This design was run with a modified .lib file in place of the original IHP SG13G2 PDK's. Gate delays, capacitances and power were changed (see the excerpt below), so these are not the results of the original IHP SG13G2. The PDK's .lef, .gds and wire RC files are unchanged.

**src/rtl/alu_pkg.sv**
```systemverilog
// rtl/alu_pkg.sv - shared constants, state encoding and funct helpers for the ALU control slice
package alu_pkg;

  localparam logic [3:0] ALU_AND  = 4'b0000;
  localparam logic [3:0] ALU_OR   = 4'b0001;
  localparam logic [3:0] ALU_ADD  = 4'b0010;
  localparam logic [3:0] ALU_SUB  = 4'b0110;
  localparam logic [3:0] ALU_SLT  = 4'b0111;
  localparam logic [3:0] ALU_NOR  = 4'b1100;
  localparam logic [3:0] ALU_NONE = 4'b1111;

  localparam logic [1:0] ALUOP_LWSW = 2'b00;
  localparam logic [1:0] ALUOP_BEQ  = 2'b01;

  localparam logic [5:0] FN_ADD   = 6'b100000;
  localparam logic [5:0] FN_SUB   = 6'b100010;
  localparam logic [5:0] FN_AND   = 6'b100100;
  localparam logic [5:0] FN_OR    = 6'b100101;
  localparam logic [5:0] FN_NOR   = 6'b100111;
  localparam logic [5:0] FN_SLT   = 6'b101010;
  localparam logic [5:0] FN_MFHI  = 6'b010000;
  localparam logic [5:0] FN_MTHI  = 6'b010001;
  localparam logic [5:0] FN_MFLO  = 6'b010010;
  localparam logic [5:0] FN_MTLO  = 6'b010011;
  localparam logic [5:0] FN_MULT  = 6'b011000;
  localparam logic [5:0] FN_MULTU = 6'b011001;
  localparam logic [5:0] FN_DIV   = 6'b011010;
  localparam logic [5:0] FN_DIVU  = 6'b011011;

  typedef enum logic [2:0] {
    ST_IDLE,
    ST_MUL,
    ST_DIV,
    ST_FIX,
    ST_DONE
  } md_state_e;

  function automatic logic is_muldiv(input logic [5:0] fn);
    return (fn == FN_MULT) || (fn == FN_MULTU) || (fn == FN_DIV) || (fn == FN_DIVU);
  endfunction

  function automatic logic is_hilo(input logic [5:0] fn);
    return (fn == FN_MFHI) || (fn == FN_MFLO) || (fn == FN_MTHI) || (fn == FN_MTLO);
  endfunction

endpackage

```
**src/rtl/muldiv_engine.sv**
```systemverilog
// rtl/muldiv_engine.sv - iterative shift-add multiplier / restoring divider with sign fix-up
module muldiv_engine
  import alu_pkg::*;
#(
  parameter int WIDTH = 32,
  parameter int CNT_W = $clog2(WIDTH) + 1
) (
  input  logic             clk,
  input  logic             rst_n,
  input  logic             start,
  input  logic             start_div,
  input  logic             start_signed,
  input  logic [WIDTH-1:0] op_a,
  input  logic [WIDTH-1:0] op_b,
  output logic             idle,
  output logic             busy,
  output logic             done,
  output logic             res_wr,
  output logic [WIDTH-1:0] res_hi,
  output logic [WIDTH-1:0] res_lo
);

  md_state_e          state;
  logic [CNT_W-1:0]   cnt;
  logic [2*WIDTH-1:0] acc;
  logic [WIDTH-1:0]   opnd;
  logic               is_div;
  logic               is_signed;
  logic               sign_a;
  logic               sign_b;
  logic               b_zero;

  logic [WIDTH:0]     mul_sum;
  logic [WIDTH:0]     div_shift;
  logic [WIDTH:0]     div_diff;
  logic [2*WIDTH-1:0] prod_fix;
  logic [WIDTH-1:0]   q_fix;
  logic [WIDTH-1:0]   r_fix;
  logic               neg_q;
  logic               neg_r;

  function automatic logic [WIDTH-1:0] abs_val(input logic [WIDTH-1:0] v, input logic sgn);
    return (sgn && v[WIDTH-1]) ? -v : v;
  endfunction

  assign idle   = (state == ST_IDLE);
  assign res_wr = (state == ST_FIX);

  // Accumulator layout: MUL keeps {partial product, multiplier}; DIV keeps {remainder, quotient}.
  always_comb begin
    mul_sum   = {1'b0, acc[2*WIDTH-1:WIDTH]} + (acc[0] ? {1'b0, opnd} : '0);
    div_shift = {acc[2*WIDTH-1:WIDTH], acc[WIDTH-1]};
    div_diff  = div_shift - {1'b0, opnd};
    neg_q     = is_signed && (sign_a ^ sign_b);
    neg_r     = is_signed && sign_a;
    prod_fix  = neg_q ? -acc : acc;
    q_fix     = neg_q ? -acc[WIDTH-1:0] : acc[WIDTH-1:0];
    r_fix     = neg_r ? -acc[2*WIDTH-1:WIDTH] : acc[2*WIDTH-1:WIDTH];
    if (is_div) begin
      res_hi = r_fix;
      res_lo = b_zero ? '1 : q_fix;
    end else begin
      res_hi = prod_fix[2*WIDTH-1:WIDTH];
      res_lo = prod_fix[WIDTH-1:0];
    end
  end

  always_ff @(posedge clk) begin
    if (!rst_n) begin
      state     <= ST_IDLE;
      cnt       <= '0;
      acc       <= '0;
      opnd      <= '0;
      is_div    <= 1'b0;
      is_signed <= 1'b0;
      sign_a    <= 1'b0;
      sign_b    <= 1'b0;
      b_zero    <= 1'b0;
      busy      <= 1'b0;
      done      <= 1'b0;
    end else begin
      case (state)
        ST_IDLE: begin
          done <= 1'b0;
          if (start) begin
            acc       <= {{WIDTH{1'b0}}, abs_val(op_a, start_signed)};
            opnd      <= abs_val(op_b, start_signed);
            is_div    <= start_div;
            is_signed <= start_signed;
            sign_a    <= op_a[WIDTH-1];
            sign_b    <= op_b[WIDTH-1];
            b_zero    <= (op_b == '0);
            cnt       <= CNT_W'(WIDTH);
            busy      <= 1'b1;
            state     <= start_div ? ST_DIV : ST_MUL;
          end
        end
        ST_MUL: begin
          acc <= {mul_sum, acc[WIDTH-1:1]};
          cnt <= cnt - CNT_W'(1);
          if (cnt == CNT_W'(1)) state <= ST_FIX;
        end
        ST_DIV: begin
          if (!div_diff[WIDTH]) acc <= {div_diff[WIDTH-1:0], acc[WIDTH-2:0], 1'b1};
          else                  acc <= {div_shift[WIDTH-1:0], acc[WIDTH-2:0], 1'b0};
          cnt <= cnt - CNT_W'(1);
          if (cnt == CNT_W'(1)) state <= ST_FIX;
        end
        ST_FIX: begin
          done  <= 1'b1;
          state <= ST_DONE;
        end
        ST_DONE: begin
          done  <= 1'b0;
          busy  <= 1'b0;
          state <= ST_IDLE;
        end
        default: begin
          busy  <= 1'b0;
          done  <= 1'b0;
          state <= ST_IDLE;
        end
      endcase
    end
  end

endmodule

```
**src/rtl/alu_muldiv_ctrl.sv**
```systemverilog
// rtl/alu_muldiv_ctrl.sv - ALU select decode, HI/LO registers and pipeline stall for mul/div
module alu_muldiv_ctrl
  import alu_pkg::*;
#(
  parameter int WIDTH = 32,
  parameter int CNT_W = $clog2(WIDTH) + 1
) (
  input  logic             clk,
  input  logic             rst_n,
  input  logic [1:0]       alu_op,
  input  logic [5:0]       fn_field,
  input  logic             issue,
  input  logic [WIDTH-1:0] op_a,
  input  logic [WIDTH-1:0] op_b,
  output logic [3:0]       alu_ctrl,
  output logic             illegal,
  output logic [WIDTH-1:0] hilo_out,
  output logic             busy,
  output logic             stall,
  output logic             done
);

  logic             rtype;
  logic             md_fn;
  logic             hl_fn;
  logic             start;
  logic             idle;
  logic             res_wr;
  logic [WIDTH-1:0] res_hi;
  logic [WIDTH-1:0] res_lo;
  logic [WIDTH-1:0] hi;
  logic [WIDTH-1:0] lo;

  assign rtype = alu_op[1];
  assign md_fn = rtype && is_muldiv(fn_field);
  assign hl_fn = rtype && is_hilo(fn_field);
  assign start = issue && md_fn && idle;
  // An issue of any HI/LO-touching op while the engine is working must re-present later.
  assign stall = busy || (issue && (md_fn || hl_fn) && !idle) || start;

  always_comb begin
    alu_ctrl = ALU_NONE;
    illegal  = 1'b0;
    case (alu_op)
      ALUOP_LWSW: alu_ctrl = ALU_ADD;
      ALUOP_BEQ:  alu_ctrl = ALU_SUB;
      default: begin
        case (fn_field)
          FN_ADD: alu_ctrl = ALU_ADD;
          FN_SUB: alu_ctrl = ALU_SUB;
          FN_AND: alu_ctrl = ALU_AND;
          FN_OR:  alu_ctrl = ALU_OR;
          FN_NOR: alu_ctrl = ALU_NOR;
          FN_SLT: alu_ctrl = ALU_SLT;
          default: illegal = !(is_muldiv(fn_field) || is_hilo(fn_field));
        endcase
      end
    endcase
  end

  always_comb begin
    hilo_out = '0;
    if (rtype && fn_field == FN_MFHI) hilo_out = hi;
    else if (rtype && fn_field == FN_MFLO) hilo_out = lo;
  end

  always_ff @(posedge clk) begin
    if (!rst_n) begin
      hi <= '0;
      lo <= '0;
    end else if (res_wr) begin
      hi <= res_hi;
      lo <= res_lo;
    end else if (issue && idle && rtype) begin
      if (fn_field == FN_MTHI) hi <= op_a;
      if (fn_field == FN_MTLO) lo <= op_a;
    end
  end

  muldiv_engine #(
    .WIDTH(WIDTH),
    .CNT_W(CNT_W)
  ) u_engine (
    .clk         (clk),
    .rst_n       (rst_n),
    .start       (start),
    .start_div   (fn_field[1]),
    .start_signed(!fn_field[0]),
    .op_a        (op_a),
    .op_b        (op_b),
    .idle        (idle),
    .busy        (busy),
    .done        (done),
    .res_wr      (res_wr),
    .res_hi      (res_hi),
    .res_lo      (res_lo)
  );

endmodule

```
**config.mk**
```make
export PLATFORM = ihp-sg13g2
export DESIGN_NAME = alu_muldiv_ctrl
export DESIGN_NICKNAME = d
export VERILOG_FILES = /design/src/rtl/alu_pkg.sv /design/src/rtl/muldiv_engine.sv /design/src/rtl/alu_muldiv_ctrl.sv
export SDC_FILE = /design/constraint.sdc
export NUM_CORES = 1
export LEC_CHECK = 0
export ABC_AREA = 1
export BUFFER_PORTS_ARGS = -buffer_cell sg13g2_buf_2
export CAP_MARGIN = 10
export CORE_AREA = 22 22 339 342
export CTS_BUF_LIST = sg13g2_buf_2
export CTS_CLUSTER_DIAMETER = 60
export DETAILED_ROUTE_END_ITERATION = 10
export DIE_AREA = 0 0 361 364
export LIB_FILES = /design/modified/sg13g2_stdcell_typ_1p20V_25C.lib
export PLACE_DENSITY = 0.52
export RECOVER_POWER = 50
export SETUP_SLACK_MARGIN = 0.02
export SLEW_MARGIN = 10
export SYNTH_ARGS = -nofsm -noshare
export SYNTH_HDL_FRONTEND = slang
export SYNTH_HIERARCHICAL = 1
export SYNTH_SLANG_ARGS = --single-unit
```
**constraint.sdc**
```tcl
create_clock -name clk -period 8.75 [get_ports clk]
set_input_delay 1.75 -clock clk [delete_from_list [all_inputs] [get_ports clk]]
set_output_delay 1.75 -clock clk [all_outputs]
set_load 0.02 [all_outputs]
```
**ihp-sg13g2_excerpts/config.mk**
```make
# From ihp-sg13g2/config.mk (excerpt)
# The design's config.mk overrides what is set with ?=.
export DONT_USE_CELLS += \
sg13g2_lgcp_1 \
sg13g2_sighold \
sg13g2_slgcp_1 \
sg13g2_dfrbp_2
export IO_PLACER_V ?= Metal2
export IO_PLACER_H ?= Metal3
export MIN_ROUTING_LAYER    ?= Metal2
export MAX_ROUTING_LAYER    ?= Metal5
```
**ihp-sg13g2_excerpts/tech.lef**
```lef
# From ihp-sg13g2/lef/sg13g2_tech.lef (excerpt)
LAYER Metal1
  TYPE ROUTING ;
  DIRECTION HORIZONTAL ;
  PITCH 0.42 ;
  WIDTH 0.16 ;
END Metal1
LAYER Metal2
  TYPE ROUTING ;
  DIRECTION VERTICAL ;
  PITCH 0.48 ;
  WIDTH 0.20 ;
END Metal2
LAYER Metal3
  TYPE ROUTING ;
  DIRECTION HORIZONTAL ;
  PITCH 0.42 ;
  WIDTH 0.20 ;
END Metal3
LAYER Metal4
  TYPE ROUTING ;
  DIRECTION VERTICAL ;
  PITCH 0.48 ;
  WIDTH 0.20 ;
END Metal4
LAYER Metal5
  TYPE ROUTING ;
  DIRECTION HORIZONTAL ;
  PITCH 0.42 ;
  WIDTH 0.20 ;
END Metal5
# From ihp-sg13g2/lef/sg13g2_stdcell.lef (excerpt)
SITE CoreSite
  CLASS CORE ;
  SIZE 0.48 BY 3.78 ;
END CoreSite
```
**ihp-sg13g2_excerpts/setRC.tcl**
```tcl
# From ihp-sg13g2/setRC.tcl (excerpt)
# kohm/um and pF/um, for estimates until the routed wires are extracted.
set_layer_rc -layer Metal2 -resistance 2.53519E-03 -capacitance 1.69121E-04
set_layer_rc -layer Metal3 -resistance 1.54329E-03 -capacitance 1.82832E-04
set_layer_rc -layer Metal4 -resistance 6.31424E-04 -capacitance 1.66454E-04
set_layer_rc -layer Metal5 -resistance 6.84051E-04 -capacitance 8.57431E-05
set_wire_rc -signal -resistance 2.07259E-03 -capacitance 1.73072E-04
set_wire_rc -clock -resistance 2.48603E-03 -capacitance 1.44812E-04
```
**ihp-sg13g2_excerpts/modified/cells.lib**
```liberty
/* Modified .lib (not the original IHP SG13G2 values) */
/* An excerpt, not the whole library; the values are the modified ones that the flow read. It holds,
   for a selection of cell families, the type with the most total area after synthesis (run 1). It
   also covers part of the worst setup path after layout (run 1). Some of that path's arcs have
   their delay table, with only the index points near the path's slews and loads. The other tables
   are samples, cut to their first index points. Other cells, attributes and tables are omitted. */
/* /design/modified/sg13g2_stdcell_typ_1p20V_25C.lib (modified) */
library (sg13g2_stdcell_typ_1p20V_25C) {
  delay_model : table_lookup;
  capacitive_load_unit (1,pf);
  leakage_power_unit : "1pW";
  time_unit : "1ns";
  voltage_unit : "1V";
  nom_voltage : 1.2;
  power_lut_template (POWER_7x7ds1) {
    variable_1 : input_transition_time;
    variable_2 : total_output_net_capacitance;
  }
  lu_table_template (TIMING_DELAY_7x7ds1) {
    variable_1 : input_net_transition;
    variable_2 : total_output_net_capacitance;
  }
  power_lut_template (passive_POWER_7x1ds1) {
    variable_1 : input_transition_time;
  }
  cell (sg13g2_a21o_1) {
    area : 12.7008;
    cell_leakage_power : 118.722;
    pin (X) {
      direction : "output";
      function : "((A1*A2)+B1)";
      max_capacitance : 0.3;
      timing () {
        related_pin : "A1";
        timing_sense : positive_unate;
        timing_type : combinational;
        cell_rise (TIMING_DELAY_7x7ds1) {
          index_1 ("0.0186, 0.0966");
          index_2 ("0.001, 0.0234");
          values ( \
            "0.0831918, 0.156004", \
            "0.120142, 0.193083" \
          );
        }
      }
    }
    pin (A1) {
      direction : "input";
      capacitance : 0.00279911;
    }
    pin (A2) {
      direction : "input";
      capacitance : 0.00289156;
    }
    pin (B1) {
      direction : "input";
      capacitance : 0.00271058;
    }
  }
  cell (sg13g2_and2_1) {
    area : 9.072;
    cell_leakage_power : 68.805;
    pin (X) {
      direction : "output";
      function : "(A*B)";
      max_capacitance : 0.3;
      timing () {
        related_pin : "A";
        timing_sense : positive_unate;
        timing_type : combinational;
        cell_rise (TIMING_DELAY_7x7ds1) {
          index_1 ("0.0186, 0.0966, 0.174");
          index_2 ("0.001, 0.0234");
          values ( \
            "0.0716013, 0.145889", \
            "0.106366, 0.181705", \
            "0.12918, 0.205411" \
          );
        }
      }
    }
    pin (A) {
      direction : "input";
      capacitance : 0.00300022;
    }
    pin (B) {
      direction : "input";
      capacitance : 0.00299262;
    }
  }
  cell (sg13g2_buf_1) {
    area : 7.2576;
    cell_leakage_power : 54.0553;
    pin (X) {
      direction : "output";
      function : "A";
      max_capacitance : 0.3;
    }
    pin (A) {
      direction : "input";
      capacitance : 0.00215022;
    }
  }
  cell (sg13g2_buf_2) {
    area : 9.072;
    pin (X) {
      direction : "output";
      function : "A";
      max_capacitance : 0.6;
      timing () {
        related_pin : "A";
        timing_sense : positive_unate;
        timing_type : combinational;
        cell_rise (TIMING_DELAY_7x7ds1) {
          index_1 ("0.0966, 0.174, 0.3294");
          index_2 ("0.001, 0.0468, 0.078");
          values ( \
            "0.107535, 0.189431, 0.239706", \
            "0.135393, 0.218993, 0.269345", \
            "0.175711, 0.264175, 0.313706" \
          );
        }
      }
    }
    pin (A) {
      direction : "input";
      capacitance : 0.0024883;
    }
  }
  cell (sg13g2_dfrbpq_1) {
    area : 48.9888;
    cell_leakage_power : 183.786;
    pin (Q) {
      direction : "output";
      function : "IQ";
      max_capacitance : 0.3;
      timing () {
        related_pin : "CLK";
        timing_sense : non_unate;
        timing_type : rising_edge;
        cell_rise (TIMING_DELAY_7x7ds1) {
          index_1 ("0.0186, 0.0966, 0.174");
          index_2 ("0.001, 0.0234, 0.039");
          values ( \
            "0.200079, 0.283592, 0.339036", \
            "0.24817, 0.332419, 0.388012", \
            "0.281027, 0.36512, 0.420699" \
          );
        }
      }
    }
    pin (CLK) {
      direction : "input";
      capacitance : 0.00299125;
      internal_power () {
        rise_power (passive_POWER_7x1ds1) {
          index_1 ("0.0186, 0.0966");
          values ( \
            "0.0127038, 0.0122596" \
          );
        }
      }
    }
    pin (D) {
      direction : "input";
      capacitance : 0.00153319;
    }
    pin (RESET_B) {
      direction : "input";
      capacitance : 0.00549359;
    }
    ff (IQ,IQN) {
      clear : "RESET_B'";
      clocked_on : "CLK";
      next_state : "D";
    }
  }
  cell (sg13g2_inv_1) {
    area : 5.4432;
    cell_leakage_power : 33.3917;
    pin (Y) {
      direction : "output";
      function : "!(A)";
      max_capacitance : 0.3;
      timing () {
        related_pin : "A";
        timing_sense : negative_unate;
        timing_type : combinational;
        cell_rise (TIMING_DELAY_7x7ds1) {
          index_1 ("0.0186, 0.0966");
          index_2 ("0.001, 0.0234, 0.039, 0.0648");
          values ( \
            "0.0170687, 0.0704644, 0.106354, 0.165597", \
            "0.0330617, 0.105725, 0.143044, 0.202479" \
          );
        }
      }
      internal_power () {
        related_pin : "A";
        rise_power (POWER_7x7ds1) {
          index_1 ("0.0186, 0.0966, 0.174");
          index_2 ("0.001, 0.0234");
          values ( \
            "0.00109323, 0.00140582", \
            "0.0010929, 0.00123181", \
            "0.00122501, 0.00119171" \
          );
        }
      }
    }
    pin (A) {
      direction : "input";
      capacitance : 0.00289612;
    }
  }
  cell (sg13g2_nand2_1) {
    area : 7.2576;
    cell_leakage_power : 53.6221;
    pin (Y) {
      direction : "output";
      function : "!(A*B)";
      max_capacitance : 0.3;
      timing () {
        related_pin : "A";
        timing_sense : negative_unate;
        timing_type : combinational;
        cell_fall (TIMING_DELAY_7x7ds1) {
          index_1 ("0.0966, 0.174, 0.3294");
          index_2 ("0.001, 0.0234, 0.039");
          values ( \
            "0.0444622, 0.139103, 0.193349", \
            "0.0552491, 0.169006, 0.22696", \
            "0.0700006, 0.21601, 0.283997" \
          );
        }
      }
      internal_power () {
        related_pin : "B";
        rise_power (POWER_7x7ds1) {
          index_1 ("0.0186, 0.0966");
          index_2 ("0.001, 0.0234");
          values ( \
            "0.00132352, 0.00142363", \
            "0.00122002, 0.00133127" \
          );
        }
      }
    }
    pin (A) {
      direction : "input";
      capacitance : 0.00294365;
    }
    pin (B) {
      direction : "input";
      capacitance : 0.00303768;
    }
  }
  cell (sg13g2_nand4_1) {
    area : 10.8864;
    pin (Y) {
      direction : "output";
      function : "!(A*B*C*D)";
      max_capacitance : 0.3;
      timing () {
        related_pin : "D";
        timing_sense : negative_unate;
        timing_type : combinational;
        cell_fall (TIMING_DELAY_7x7ds1) {
          index_1 ("0.0186, 0.0966");
          index_2 ("0.001, 0.0234");
          values ( \
            "0.0696833, 0.219148", \
            "0.091387, 0.243587" \
          );
        }
      }
    }
    pin (A) {
      direction : "input";
      capacitance : 0.00292845;
    }
    pin (B) {
      direction : "input";
      capacitance : 0.00307055;
    }
    pin (C) {
      direction : "input";
      capacitance : 0.00308965;
    }
    pin (D) {
      direction : "input";
      capacitance : 0.00305933;
    }
  }
  cell (sg13g2_o21ai_1) {
    area : 9.072;
    cell_leakage_power : 56.988;
    pin (Y) {
      direction : "output";
      function : "!((A1+A2)*B1)";
      max_capacitance : 0.3;
      timing () {
        related_pin : "A2";
        timing_sense : negative_unate;
        timing_type : combinational;
        cell_rise (TIMING_DELAY_7x7ds1) {
          index_1 ("0.0966, 0.174, 0.3294");
          index_2 ("0.001, 0.0234, 0.039");
          values ( \
            "0.0922923, 0.264592, 0.377702", \
            "0.113969, 0.301135, 0.414705", \
            "0.145242, 0.369067, 0.489329" \
          );
        }
      }
    }
    pin (A1) {
      direction : "input";
      capacitance : 0.00384357;
    }
    pin (A2) {
      direction : "input";
      capacitance : 0.00380828;
    }
    pin (B1) {
      direction : "input";
      capacitance : 0.00365898;
    }
  }
  cell (sg13g2_or2_1) {
    area : 9.072;
    cell_leakage_power : 73.5328;
    pin (X) {
      direction : "output";
      function : "(A+B)";
      max_capacitance : 0.3;
      timing () {
        related_pin : "A";
        timing_sense : positive_unate;
        timing_type : combinational;
        cell_rise (TIMING_DELAY_7x7ds1) {
          index_1 ("0.0186, 0.0966");
          index_2 ("0.001, 0.0234, 0.039");
          values ( \
            "0.049039, 0.106437, 0.144223", \
            "0.0813714, 0.139224, 0.177057" \
          );
        }
      }
    }
    pin (A) {
      direction : "input";
      capacitance : 0.00229594;
    }
    pin (B) {
      direction : "input";
      capacitance : 0.00213632;
    }
  }
  cell (sg13g2_tiehi) {
    area : 7.2576;
    cell_leakage_power : 27.8717;
    pin (L_HI) {
      direction : "output";
      function : "1";
    }
  }
  cell (sg13g2_xnor2_1) {
    area : 14.5152;
    cell_leakage_power : 124.651;
    pin (Y) {
      direction : "output";
      function : "!(A^B)";
      max_capacitance : 0.3;
      timing () {
        related_pin : "A";
        timing_sense : non_unate;
        timing_type : combinational;
        cell_rise (TIMING_DELAY_7x7ds1) {
          index_1 ("0.0186, 0.0966, 0.174");
          index_2 ("0.001, 0.0234, 0.039");
          values ( \
            "0.0587478, 0.201328, 0.298455", \
            "0.0884928, 0.23607, 0.333589", \
            "0.106971, 0.266076, 0.364438" \
          );
        }
      }
    }
    pin (A) {
      direction : "input";
      capacitance : 0.00590288;
    }
    pin (B) {
      direction : "input";
      capacitance : 0.00534273;
    }
  }
}
```
Results with the modified .lib:
# [The excerpt's cells in the synthesized netlist (run 1)]
[synth_cells_by_type] cell_type="dfrbpq_1" n=176 total_area_um2=8622.0
[synth_cells_by_type] cell_type="nand2_1" n=798 total_area_um2=5791.6
[synth_cells_by_type] cell_type="inv_1" n=742 total_area_um2=4038.9
[synth_cells_by_type] cell_type="o21ai_1" n=248 total_area_um2=2249.9
[synth_cells_by_type] cell_type="xnor2_1" n=75 total_area_um2=1088.6
[synth_cells_by_type] cell_type="buf_1" n=127 total_area_um2=921.7
[synth_cells_by_type] cell_type="a21o_1" n=61 total_area_um2=774.7
[synth_cells_by_type] cell_type="nand4_1" n=46 total_area_um2=500.8
[synth_cells_by_type] cell_type="buf_2" n=18 total_area_um2=163.3
[synth_cells_by_type] cell_type="and2_1" n=3 total_area_um2=27.2
[synth_cells_by_type] cell_type="or2_1" n=2 total_area_um2=18.1
[synth_cells_by_type] cell_type="tiehi" n=2 total_area_um2=14.5
[synth_cells_by_type] cell_type="other types (14)" n=742 total_area_um2=7729.3
[synth_cells_by_type] cell_type="all cells" n=3040 total_area_um2=31940.7

# [Worst setup path after layout (run 1), arc by arc]
# Loads are pin plus wire capacitance. Wire resistance can move a delay away from a plain table lookup.
[layout_path_start] path_type="input -> output" input_arrival_ns=1.7500
[layout_arcs] cell_type="buf_1" arc="A -> X" edge_in_out="fall -> fall" input_wire_delay_ns=0.0000 in_slew_ns=0.0001 fanout=4 load_cap_pF=0.0159 cell_delay_ns=0.0935 t_out_ns=1.8436
[layout_arcs] cell_type="inv_1" arc="A -> Y" edge_in_out="fall -> rise" input_wire_delay_ns=0.0002 in_slew_ns=0.0656 fanout=7 load_cap_pF=0.0492 cell_delay_ns=0.1508 t_out_ns=1.9945
[layout_arcs] cell_type="nand2_1" arc="A -> Y" edge_in_out="rise -> fall" input_wire_delay_ns=0.0004 in_slew_ns=0.1691 fanout=1 load_cap_pF=0.0032 cell_delay_ns=0.0655 t_out_ns=2.0605
[layout_arcs] cell_type="inv_1" arc="A -> Y" edge_in_out="fall -> rise" input_wire_delay_ns=0.0000 in_slew_ns=0.0472 fanout=2 load_cap_pF=0.0089 cell_delay_ns=0.0441 t_out_ns=2.1047
[layout_arcs] cell_type="nand4_1" arc="D -> Y" edge_in_out="rise -> fall" input_wire_delay_ns=0.0001 in_slew_ns=0.0394 fanout=1 load_cap_pF=0.0045 cell_delay_ns=0.0992 t_out_ns=2.2039
[layout_arcs] cell_type="buf_1" arc="A -> X" edge_in_out="fall -> fall" input_wire_delay_ns=0.0000 in_slew_ns=0.0743 fanout=6 load_cap_pF=0.0414 cell_delay_ns=0.1976 t_out_ns=2.4016
[layout_arcs] cell_type="buf_1" arc="A -> X" edge_in_out="fall -> fall" input_wire_delay_ns=0.0015 in_slew_ns=0.1530 fanout=8 load_cap_pF=0.0430 cell_delay_ns=0.2308 t_out_ns=2.6338
[layout_arcs] cell_type="buf_1" arc="A -> X" edge_in_out="fall -> fall" input_wire_delay_ns=0.0018 in_slew_ns=0.1595 fanout=5 load_cap_pF=0.0220 cell_delay_ns=0.1790 t_out_ns=2.8146
[layout_arcs] cell_type="buf_1" arc="A -> X" edge_in_out="fall -> fall" input_wire_delay_ns=0.0003 in_slew_ns=0.0899 fanout=5 load_cap_pF=0.0225 cell_delay_ns=0.1572 t_out_ns=2.9721
[layout_arcs] cell_type="buf_1" arc="A -> X" edge_in_out="fall -> fall" input_wire_delay_ns=0.0003 in_slew_ns=0.0899 fanout=6 load_cap_pF=0.0309 cell_delay_ns=0.1790 t_out_ns=3.1515
[layout_arcs] cell_type="o21ai_1" arc="A2 -> Y" edge_in_out="fall -> rise" input_wire_delay_ns=0.0005 in_slew_ns=0.1167 fanout=1 load_cap_pF=0.0073 cell_delay_ns=0.1475 t_out_ns=3.2995
[layout_arcs] cell_type="buf_2" arc="A -> X" edge_in_out="rise -> rise" input_wire_delay_ns=0.0001 in_slew_ns=0.1214 fanout=1 load_cap_pF=0.0283 cell_delay_ns=0.1651 t_out_ns=3.4647
[layout_capture] t_arrival_ns=3.4657 required_time_ns=7.0000 path_slack_ns=3.5343

Results with the modified .lib:
==> impl_metrics.toml, run 1 <==
[status]
run_status = "complete, but fails checks"
violations = "max-fanout violations"

[clocking]
hold_buf_cts = 0
cts_setup_buffers = 0
cts_root_buf = "sg13g2_buf_2"
insertion_delay_ps = 640
cts_repair_resize_count = 0
cts_made_buffers = 49
cts_max_level = 5
ctsLongestPathBuffers = 3
tritoncts_sinks = 176
clk_pin_slew_ps = 90
cts_tree = "built"

[critical_path]
worst-endpoint-arrival_ps = 3470
cp-start-kind = "input pin"
critPathMaxStageDelay_ps = 230
critical_path.reg2reg.endpoint = "hi[29]"
path_buf_inv = 9
worstSetupPathType = "input pin to output pin"
critPathMaxFanout = 8
cpMostUsedCell = "sg13g2_buf_1"
worstReg2RegStart = "u_engine/acc[0]"
critical_path_depth = 12
end_kind = "output pin"
reg2reg_setup_slack_ps = 4230
required_ps = 7000
path_cells = "buf_1 > inv_1 > nand2_1 > inv_1 > nand4_1 > buf_1 > buf_1 > buf_1 > buf_1 > buf_1 > o21ai_1 > buf_2"
crit_path_max_delay_family = "buffers and inverters"
worst-r2r-cell-count = 67
slowest_cell_on_the_critical_path = "sg13g2_buf_1"

[worst_hold_path]
whs_endpoint = "u_engine/b_zero"
min-delay-path-class = "flop to flop"
hold_start = "u_engine/b_zero"
hold_path_stages = 2

[power]
switching_power_mw = 1.398
pwr-share-seq = 0.460
power_switching_share = 0.4224
power.ir.vdd_worst_mv = 6.162
power-per-cell-area_nw_per_um2 = 98.83
p_comb_frac = 0.448
internal_power_mw = 1.910
power_frac_clock = 0.092
design_power_total_mw = 3.311
power.static_leakage_nw = 2049

[die]
pin_count = 115
floorplan.initialDensity = 0.3175
die_height_um = 364
die_area_um2 = 131400
std_cell_rows = 84
number_of_tap_cells_inserted = 0
die_width_um = 361
floorplan.core_area_um2 = 100600

[synth]
cell_type_with_the_largest_total_area_after_synthesis = "sg13g2_dfrbpq_1"
synth.top_cell.area_share = 0.2699
synth.yosys.seq_area_share = 0.2699
synth.top_cells.by_area = "sg13g2_dfrbpq_1 27%, sg13g2_nand2_1 18%, sg13g2_nand3_1 14%"
syn_inst = 3040
synth-seq-cells = 176
yosysUniqueCellTypes = 26
post_synth_instance_area_um2 = 31940
synthesis.area_per_instance_um2 = 10.51
yosys_warnings = 4

[placed_design]
port_buffers = 114
place_area_um2 = 33100
place.gp.congestion = 0.5106
place.detailed.hpwl_mm = 62.62

[final_layout]
area_of_combinational_cells_with_multiple_inputs_um2 = 16230
drive_gt1_frac = 0.07336
final_core_utilization = 0.3330
antenna_cells = 0
nFillCells = 7228
area_delta_synth_final_pct = 4.880
final_nets = 3428
postLayoutCellArea_um2 = 33500
register_area_um2 = 8622

[drt]
drt-wirelength-per-cell_um = 22.01
drt_pass1_iterations = 5
routed_wirelength_mm = 74.10
detailroute.via_count = 17600
vias_per_cell = 5.228
detail_route.wirelength.metal2_mm = 35.08
drt_iter0_drc = 871
drc = 0
wl_metal4_mm = 1.672
antenna_left = 0
metal3RoutedLength_mm = 37.34

[timing]
finalHoldViolCount = 0
finalSetupViolations = 0
finClkSkew_ps = 36.28
report.final.slew_viol_count = 0
timing.final.crit_period_ps = 5216
setup_repair_after_global_routing_missed_its_margin = "false"
timing.final.crit_share = 0.5961
drv_fanout = 1
fmaxAchievable_ghz = 0.1917
slew_headroom = 0.8637
total_negative_setup_slack_ps = 0
timing_worst_slew_pin_value_ps = 341.7

[run]
timing.max_cap.violations = 0

[global_route]
antenna_found_initial = 1
vias_in_the_first_global_route = 17800
grt_remaining_overflow = 0
grt_first_pass_wirelength_mm = 113.9
largest_net_degree_at_the_start_of_global_routing = 17
grt_util_all_layers = 0.07343
-- flip-flops by register name, indices dropped and copies added (netlist names), 3 cells and up --
signal	cells
hi	32
lo	32
u_engine/acc	64
u_engine/cnt	6
u_engine/opnd	32
u_engine/state	3
-- layer usage --
metal,up-vias,part of all wire,global-route usage
Metal3,232,0.50,0.1354
Metal4,4,0.023,0
Metal2,7616,0.47,0.1601
Metal5,-,0.00023,0
Metal1,9750,-,-
-- synth_stat cells --
cell / n
sg13g2_a21oi_2: 2
sg13g2_xnor2_1: 75
sg13g2_nand2_2: 63
sg13g2_buf_8: 29
sg13g2_nand3b_1: 7
sg13g2_o21ai_1: 248
sg13g2_nand4_1: 46
sg13g2_a21o_1: 61
sg13g2_nand2_1: 798
sg13g2_buf_1: 127
sg13g2_nand3_1: 485
sg13g2_and2_1: 3
sg13g2_inv_1: 742
sg13g2_a21oi_1: 38
sg13g2_or2_1: 2
sg13g2_inv_2: 36
sg13g2_buf_4: 14
sg13g2_inv_4: 23
sg13g2_inv_16: 1
sg13g2_nand2b_1: 31
sg13g2_buf_2: 18
sg13g2_dfrbpq_1: 176
sg13g2_tiehi: 2
sg13g2_nand2b_2: 1
sg13g2_buf_16: 9
sg13g2_xor2_1: 3
-- metrics by stage --
stage	setup slack, ps	std cells	hold slack, ps
global route	3310	3367	398.3
floorplan	4574	3214	322.3
detailed placement	3545	3302	349.5
finish	3534	3367	392.1
CTS	3543	3367	383.6
global placement	3499	3302	354.9
-- worst max path at each step --
| stage | startpoint | endpoint | slack [ps] |
|---|---|---|---|
| after CTS | fn_field[0] | hilo_out[13] | 3540 |
| after global placement | fn_field[0] | hilo_out[13] | 3500 |
| after detailed placement | fn_field[0] | hilo_out[13] | 3550 |
| after floorplan | fn_field[2] | hilo_out[10] | 4570 |
| after global routing | fn_field[0] | hilo_out[13] | 3310 |
| final | fn_field[0] | hilo_out[13] | 3530 |
-- power by group through the flow --
stage	registers (mW)	clock network (mW)	logic (mW)
after detailed placement	1.56	0	1.49
after global routing	1.53	0.352	1.72
after global placement	1.56	0	1.49
after CTS	1.52	0.315	1.49
after floorplan	1.50	0	1.25
final	1.52	0.304	1.48
-- cells by family after synthesis --
group	synth area share
AND/OR/NAND/NOR	0.3697
flip-flops	0.2699
AO/OA/AOI/OAI	0.1064
XOR/XNOR	0.03545
other	0.0004544
buffers and inverters	0.2181
-- final cells by class --
| type | instances | share of cell area |
|---|---|---|
| multi-input combinational | 1863 | 0.4845 |
| sequential | 176 | 0.2574 |
| inverter | 802 | 0.1365 |
| timing repair buffer | 285 | 0.06754 |
| tie | 176 | 0.03813 |
| clock buffer | 49 | 0.01327 |
| clock inverter | 16 | 0.002600 |
-- cells in the final DEF (no fill, tap or decap), types with 46 or more instances in the layout --
master             n
sg13g2_nand2_1   826
sg13g2_tiehi     176
sg13g2_nand3_1   485
sg13g2_buf_1     178
sg13g2_dfrbpq_1  176
sg13g2_o21ai_1   248
sg13g2_xnor2_1    75
sg13g2_inv_1     764
sg13g2_nand4_1    46
sg13g2_a21o_1     61
sg13g2_buf_2     156
-- worst min-delay path: cells and delay by family (launching register included) --
family          cells  cell delay (ps)
flops               1              270
simple gates        1               50
compound gates      1               40
Power figures use the tool's default switching activity.
==> run 2, diff against run 1 <==
--- a/config.mk
+++ b/config.mk
@@ -14,7 +14,7 @@
 export DETAILED_ROUTE_END_ITERATION = 10
 export DIE_AREA = 0 0 361 364
 export LIB_FILES = /design/modified/sg13g2_stdcell_typ_1p20V_25C.lib
-export PLACE_DENSITY = 0.52
+export PLACE_DENSITY = 0.54
 export RECOVER_POWER = 50
 export SETUP_SLACK_MARGIN = 0.02
 export SLEW_MARGIN = 10
==> constraint.sdc (replaced) <==
create_clock -name clk -period 4.2 [get_ports clk]
set_input_delay 0.84 -clock clk [delete_from_list [all_inputs] [get_ports clk]]
set_output_delay 0.84 -clock clk [all_outputs]
set_load 0.02 [all_outputs]
Results with the modified .lib:
==> impl_metrics.toml, run 2 (synthesis gave the netlist of run 1 again) <==
[clocking]
cts_made_buffers = 49
clk_pin_slew_ps = 90
ctsLongestPathBuffers = 3
tritoncts_sinks = 176
cts_tree = "built"
insertion_delay_ps = 690
hold_buf_cts = 0
cts_root_buf = "sg13g2_buf_2"
cts_max_level = 5

[die]
floorplan.initialDensity = 0.3175
die_width_um = 361
floorplan.core_area_um2 = 100600
std_cell_rows = 84
pin_count = 115
die_height_um = 364
number_of_tap_cells_inserted = 0
die_area_um2 = 131400

[drt]
detailroute.via_count = 17770
routed_wirelength_mm = 75.13
drc = 0
vias_per_cell = 5.280
drt_pass1_iterations = 5
drt-wirelength-per-cell_um = 22.32
antenna_left = 0
drt_iter0_drc = 964

[global_route]
grt_remaining_overflow = 0
largest_net_degree_at_the_start_of_global_routing = 17
antenna_found_initial = 1
grt_first_pass_wirelength_mm = 115.8
vias_in_the_first_global_route = 18050
grt_util_all_layers = 0.07529

[timing]
report.final.slew_viol_count = 0
setup_repair_after_global_routing_missed_its_margin = "false"
drv_fanout = 1
fmaxAchievable_ghz = 0.2631
finalHoldViolCount = 0
slew_headroom = 0.7777
timing_worst_slew_pin_value_ps = 557.4
timing.final.crit_period_ps = 3800
finClkSkew_ps = 34.53
finalSetupViolations = 0
timing.final.crit_share = 0.9048
total_negative_setup_slack_ps = 0

[placed_design]
port_buffers = 114
place_area_um2 = 33100
place.detailed.hpwl_mm = 63.18
place.gp.congestion = 0.5145
place.detailed.instances = 3301

[power]
power.static_leakage_nw = 2045
power-per-cell-area_nw_per_um2 = 207.4
power.ir.vdd_worst_mv = 9.559

[run]
timing.max_cap.violations = 0

[final_layout]
drive_gt1_frac = 0.07754
final_nets = 3427
mostFrequentLayoutCell = "sg13g2_nand2_1"
final-instance-count-excl-fill = 3366
postLayoutCellArea_um2 = 33540
area_delta_synth_final_pct = 4.999
antenna_cells = 0
largest_register = "u_engine/acc"
final_core_utilization = 0.3334
largest_register_ff_count = 64
most_frequent_cells_in_the_layout = "815 x sg13g2_nand2_1, 761 x sg13g2_inv_1, 485 x sg13g2_nand3_1"

[critical_path]
critPathMaxStageDelay_ps = 370
required_ps = 4740
worstSetupPathType = "flop to flop"
cpMostUsedCell = "sg13g2_nand2_2"
critPathMaxFanout = 8
end_kind = "flop"
slowest_cell_on_the_critical_path = "sg13g2_dfrbpq_2"
worst-endpoint-arrival_ps = 4340
cp-start-kind = "flop"

[status]
violations = "max-fanout violations"
run_status = "complete, but fails checks"

[worst_hold_path]
min-delay-path-class = "flop to flop"
run 2: cell types whose count changed in the layout (fill, tap and decap cells not counted), moves of 3 or more:
cell / delta
sg13g2_inv_2: +3
sg13g2_nand2_1: -11
sg13g2_nand2_2: +11
sg13g2_inv_1: -3
run 2: repair_timing:
action                     in CTS  in global routing
resized for setup               0                  1
setup endpoints to repair       0                  2
setup buffers                   0                  0
run 2: final cells by class:
| type | instances | area [um2] |
|---|---|---|
| Fill cell | 7243 | 67050 |
| Sequential cell | 176 | 8624 |
| Inverter | 802 | 4580 |
| Clock inverter | 16 | 87.09 |
| Timing Repair Buffer | 284 | 2253 |
| Tie cell | 176 | 1277 |
| Clock buffer | 49 | 444.5 |
| Multi-Input combinational cell | 1863 | 16270 |
run 2: routing by layer:
metal	global-route usage	routed length, um	part of all wire	vias to the layer above
Metal5	0	75	0.0010	-
Metal3	0.1389	38160	0.51	307
Metal2	0.1621	34270	0.46	7708
Metal4	0.001944	2618	0.035	12
Metal1	-	-	-	9745
run 2: worst max-delay path, delay by kind of cell, from the launching register on:
family | cells | cell delay (ps)
xor gates and xnor gates | 1 | 110
DFF | 1 | 370
AOI/OAI and AO/OA | 2 | 220
buffers and inverters | 31 | 1130
and+or+nand+nor | 31 | 1910
run 2: worst paths after layout:
| kind | from | endpoint | slack [ps] | cells after the start |
|---|---|---|---|---|
| setup / recovery | u_engine/acc[0] | hi[26] | 400 | 65 |
| hold / removal | u_engine/b_zero | u_engine/b_zero | 390 | 2 |
| setup reg to reg | u_engine/acc[0] | hi[26] | 400 | 65 |
| hold reg to reg | u_engine/b_zero | u_engine/b_zero | 390 | 2 |
run 2: power breakdown:
part / switching, mW / internal (mW)
clock: 0.458 / 0.165
sequential: 0.164 / 3.02
combinational: 2.34 / 0.815
run 2: per-stage QoR:
step / total power [mW] / hold WS, ps / worst slack [ps]
floorplan: 5.729 / 322.3 / 974.5
global placement: 6.403 / 360.1 / 410.4
detailed placement: 6.388 / 356.1 / 378.9
CTS: 6.981 / 343.4 / 345.4
global route: 7.571 / 235.1 / 40.15
finish: 6.956 / 389.1 / 399.7
==> run 3, diff against run 2 <==
--- a/config.mk
+++ b/config.mk
@@ -8,13 +8,13 @@
 export ABC_AREA = 1
 export BUFFER_PORTS_ARGS = -buffer_cell sg13g2_buf_2
 export CAP_MARGIN = 10
-export CORE_AREA = 22 22 339 342
+export CORE_AREA = 22 22 258 261
 export CTS_BUF_LIST = sg13g2_buf_2
 export CTS_CLUSTER_DIAMETER = 60
 export DETAILED_ROUTE_END_ITERATION = 10
-export DIE_AREA = 0 0 361 364
+export DIE_AREA = 0 0 280 283
 export LIB_FILES = /design/modified/sg13g2_stdcell_typ_1p20V_25C.lib
-export PLACE_DENSITY = 0.54
+export PLACE_DENSITY = 0.85
 export RECOVER_POWER = 50
 export SETUP_SLACK_MARGIN = 0.02
 export SLEW_MARGIN = 10
Results with the modified .lib:
==> impl_metrics.toml, run 3 (synthesis gave the netlist of run 1 again) <==
[final_layout]
drive_gt1_frac = 0.07756
final-instance-count-excl-fill = 3365
largest_register_ff_count = 64
nFillCells = 3284
area_delta_synth_final_pct = 5.010
antenna_cells = 0
mostFrequentLayoutCell = "sg13g2_nand2_1"
largest_register = "u_engine/acc"
final_nets = 3426
most_frequent_cells_in_the_layout = "814 x sg13g2_nand2_1, 761 x sg13g2_inv_1, 485 x sg13g2_nand3_1"

[placed_design]
place.detailed.hpwl_mm = 59.94
place.detailed.instances = 3300
place.gp.congestion = 0.5234
port_buffers = 114

[critical_path]
worst-endpoint-arrival_ps = 4290
slowest_cell_on_the_critical_path = "sg13g2_dfrbpq_1"
reg2reg_setup_slack_ps = 300
worstSetupPathType = "flop to flop"
cp-start-kind = "flop"
cpMostUsedCell = "sg13g2_nand2_2"
critPathMaxFanout = 8
required_ps = 4590
critPathMaxStageDelay_ps = 410
end_kind = "flop"

[die]
die_area_um2 = 79240
floorplan.core_area_um2 = 56120
die_width_um = 280
floorplan.initialDensity = 0.5691
die_height_um = 283
number_of_tap_cells_inserted = 0
std_cell_rows = 63
pin_count = 115

[power]
power-per-cell-area_nw_per_um2 = 206.0
power.static_leakage_nw = 761.9
power.ir.vdd_worst_mv = 23.72

[drt]
drc = 0
detailroute.via_count = 19340
wl_metal4_mm = 6.975
routed_wirelength_mm = 72.40
drt_iter0_drc = 1438
drt-wirelength-per-cell_um = 21.52
drt_pass1_iterations = 5
vias_per_cell = 5.748
routed.top_layer = "Metal5"
antenna_left = 0
detail_route.wirelength.metal2_mm = 35.16
metal3RoutedLength_mm = 30.18

[clocking]
hold_buf_cts = 0
cts_repair_resize_count = 0
ctsLongestPathBuffers = 3
cts_setup_buffers = 0
cts_made_buffers = 49
tritoncts_sinks = 176
cts_max_level = 5
insertion_delay_ps = 540
clk_pin_slew_ps = 90
cts_root_buf = "sg13g2_buf_2"
cts_tree = "built"

[timing]
drv_fanout = 1
timing_worst_slew_pin_value_ps = 512.5
finClkSkew_ps = 34.80
report.final.slew_viol_count = 0
finalHoldViolCount = 0
finalSetupViolations = 0
setup_repair_after_global_routing_missed_its_margin = "false"
timing.final.crit_share = 0.9285
total_negative_setup_slack_ps = 0
timing.final.crit_period_ps = 3900
fmaxAchievable_ghz = 0.2564
slew_headroom = 0.7956

[global_route]
grt_util_all_layers = 0.1182
vias_in_the_first_global_route = 17880
grt_first_pass_wirelength_mm = 113.6
antenna_found_initial = 1
largest_net_degree_at_the_start_of_global_routing = 17
grt_remaining_overflow = 0

[status]
violations = "max-fanout violations"
run_status = "complete, but fails checks"

[worst_hold_path]
min-delay-path-class = "flop to flop"

[run]
timing.max_cap.violations = 0
-- run 3: layer usage --
metal	vias to the layer above	global-route usage
Metal1	9759	-
Metal2	8444	0.3022
Metal3	1127	0.1762
Metal4	13	0.007232
Metal5	-	0
-- run 3: report_power, final --
part           switching (mW)  internal (mW)
clock                   0.469          0.164
combinational            2.30          0.801
sequential              0.166           3.01
-- run 3: worst paths after layout --
path                                   startpoint  cells past startpoint       endpoint
worst min-delay path            u_engine/state[2]                      3  u_engine/busy
worst max register to register    u_engine/acc[0]                     67         hi[29]
worst max-delay path              u_engine/acc[0]                     67         hi[29]
worst min register to register  u_engine/state[2]                      3  u_engine/busy
-- run 3: critical path, delay by kind of cell, from the launching register on --
family | cells | cell delay, ps
AND/OR/NAND/NOR | 32 | 1800
buffers and inverters | 32 | 1240
flip-flops | 1 | 410
AO/OA/AOI/OAI | 2 | 230
XOR/XNOR | 1 | 130
-- run 3: through the flow --
step | area (um2) | utilization | power, mW | worst slack, ps | hold slack, ps
2_1_floorplan | 33200 | - | 5.729 | 974.5 | 322.3
3_3_place_gp | 33100 | 0.5898 | 6.138 | 598.2 | 355.9
3_5_place_dp | 33100 | 0.5898 | 6.267 | 411.7 | 362.4
4_1_cts | 33630 | 0.5993 | 6.847 | 377.1 | 393.0
5_1_grt | 33540 | 0.5976 | 7.390 | 20.17 | 424.0
6_report | 33540 | 0.5976 | 6.910 | 300.3 | 391.1
-- run 3: cell type report --
class | instances | area (um2) | share of cell area
clock buffer | 49 | 444.5 | 0.01325
clock inverter | 16 | 87.09 | 0.002597
inverter | 802 | 4580 | 0.1365
multi-input combinational | 1863 | 16280 | 0.4854
sequential | 176 | 8622 | 0.2571
tie | 176 | 1277 | 0.03808
timing repair buffer | 283 | 2250 | 0.06708
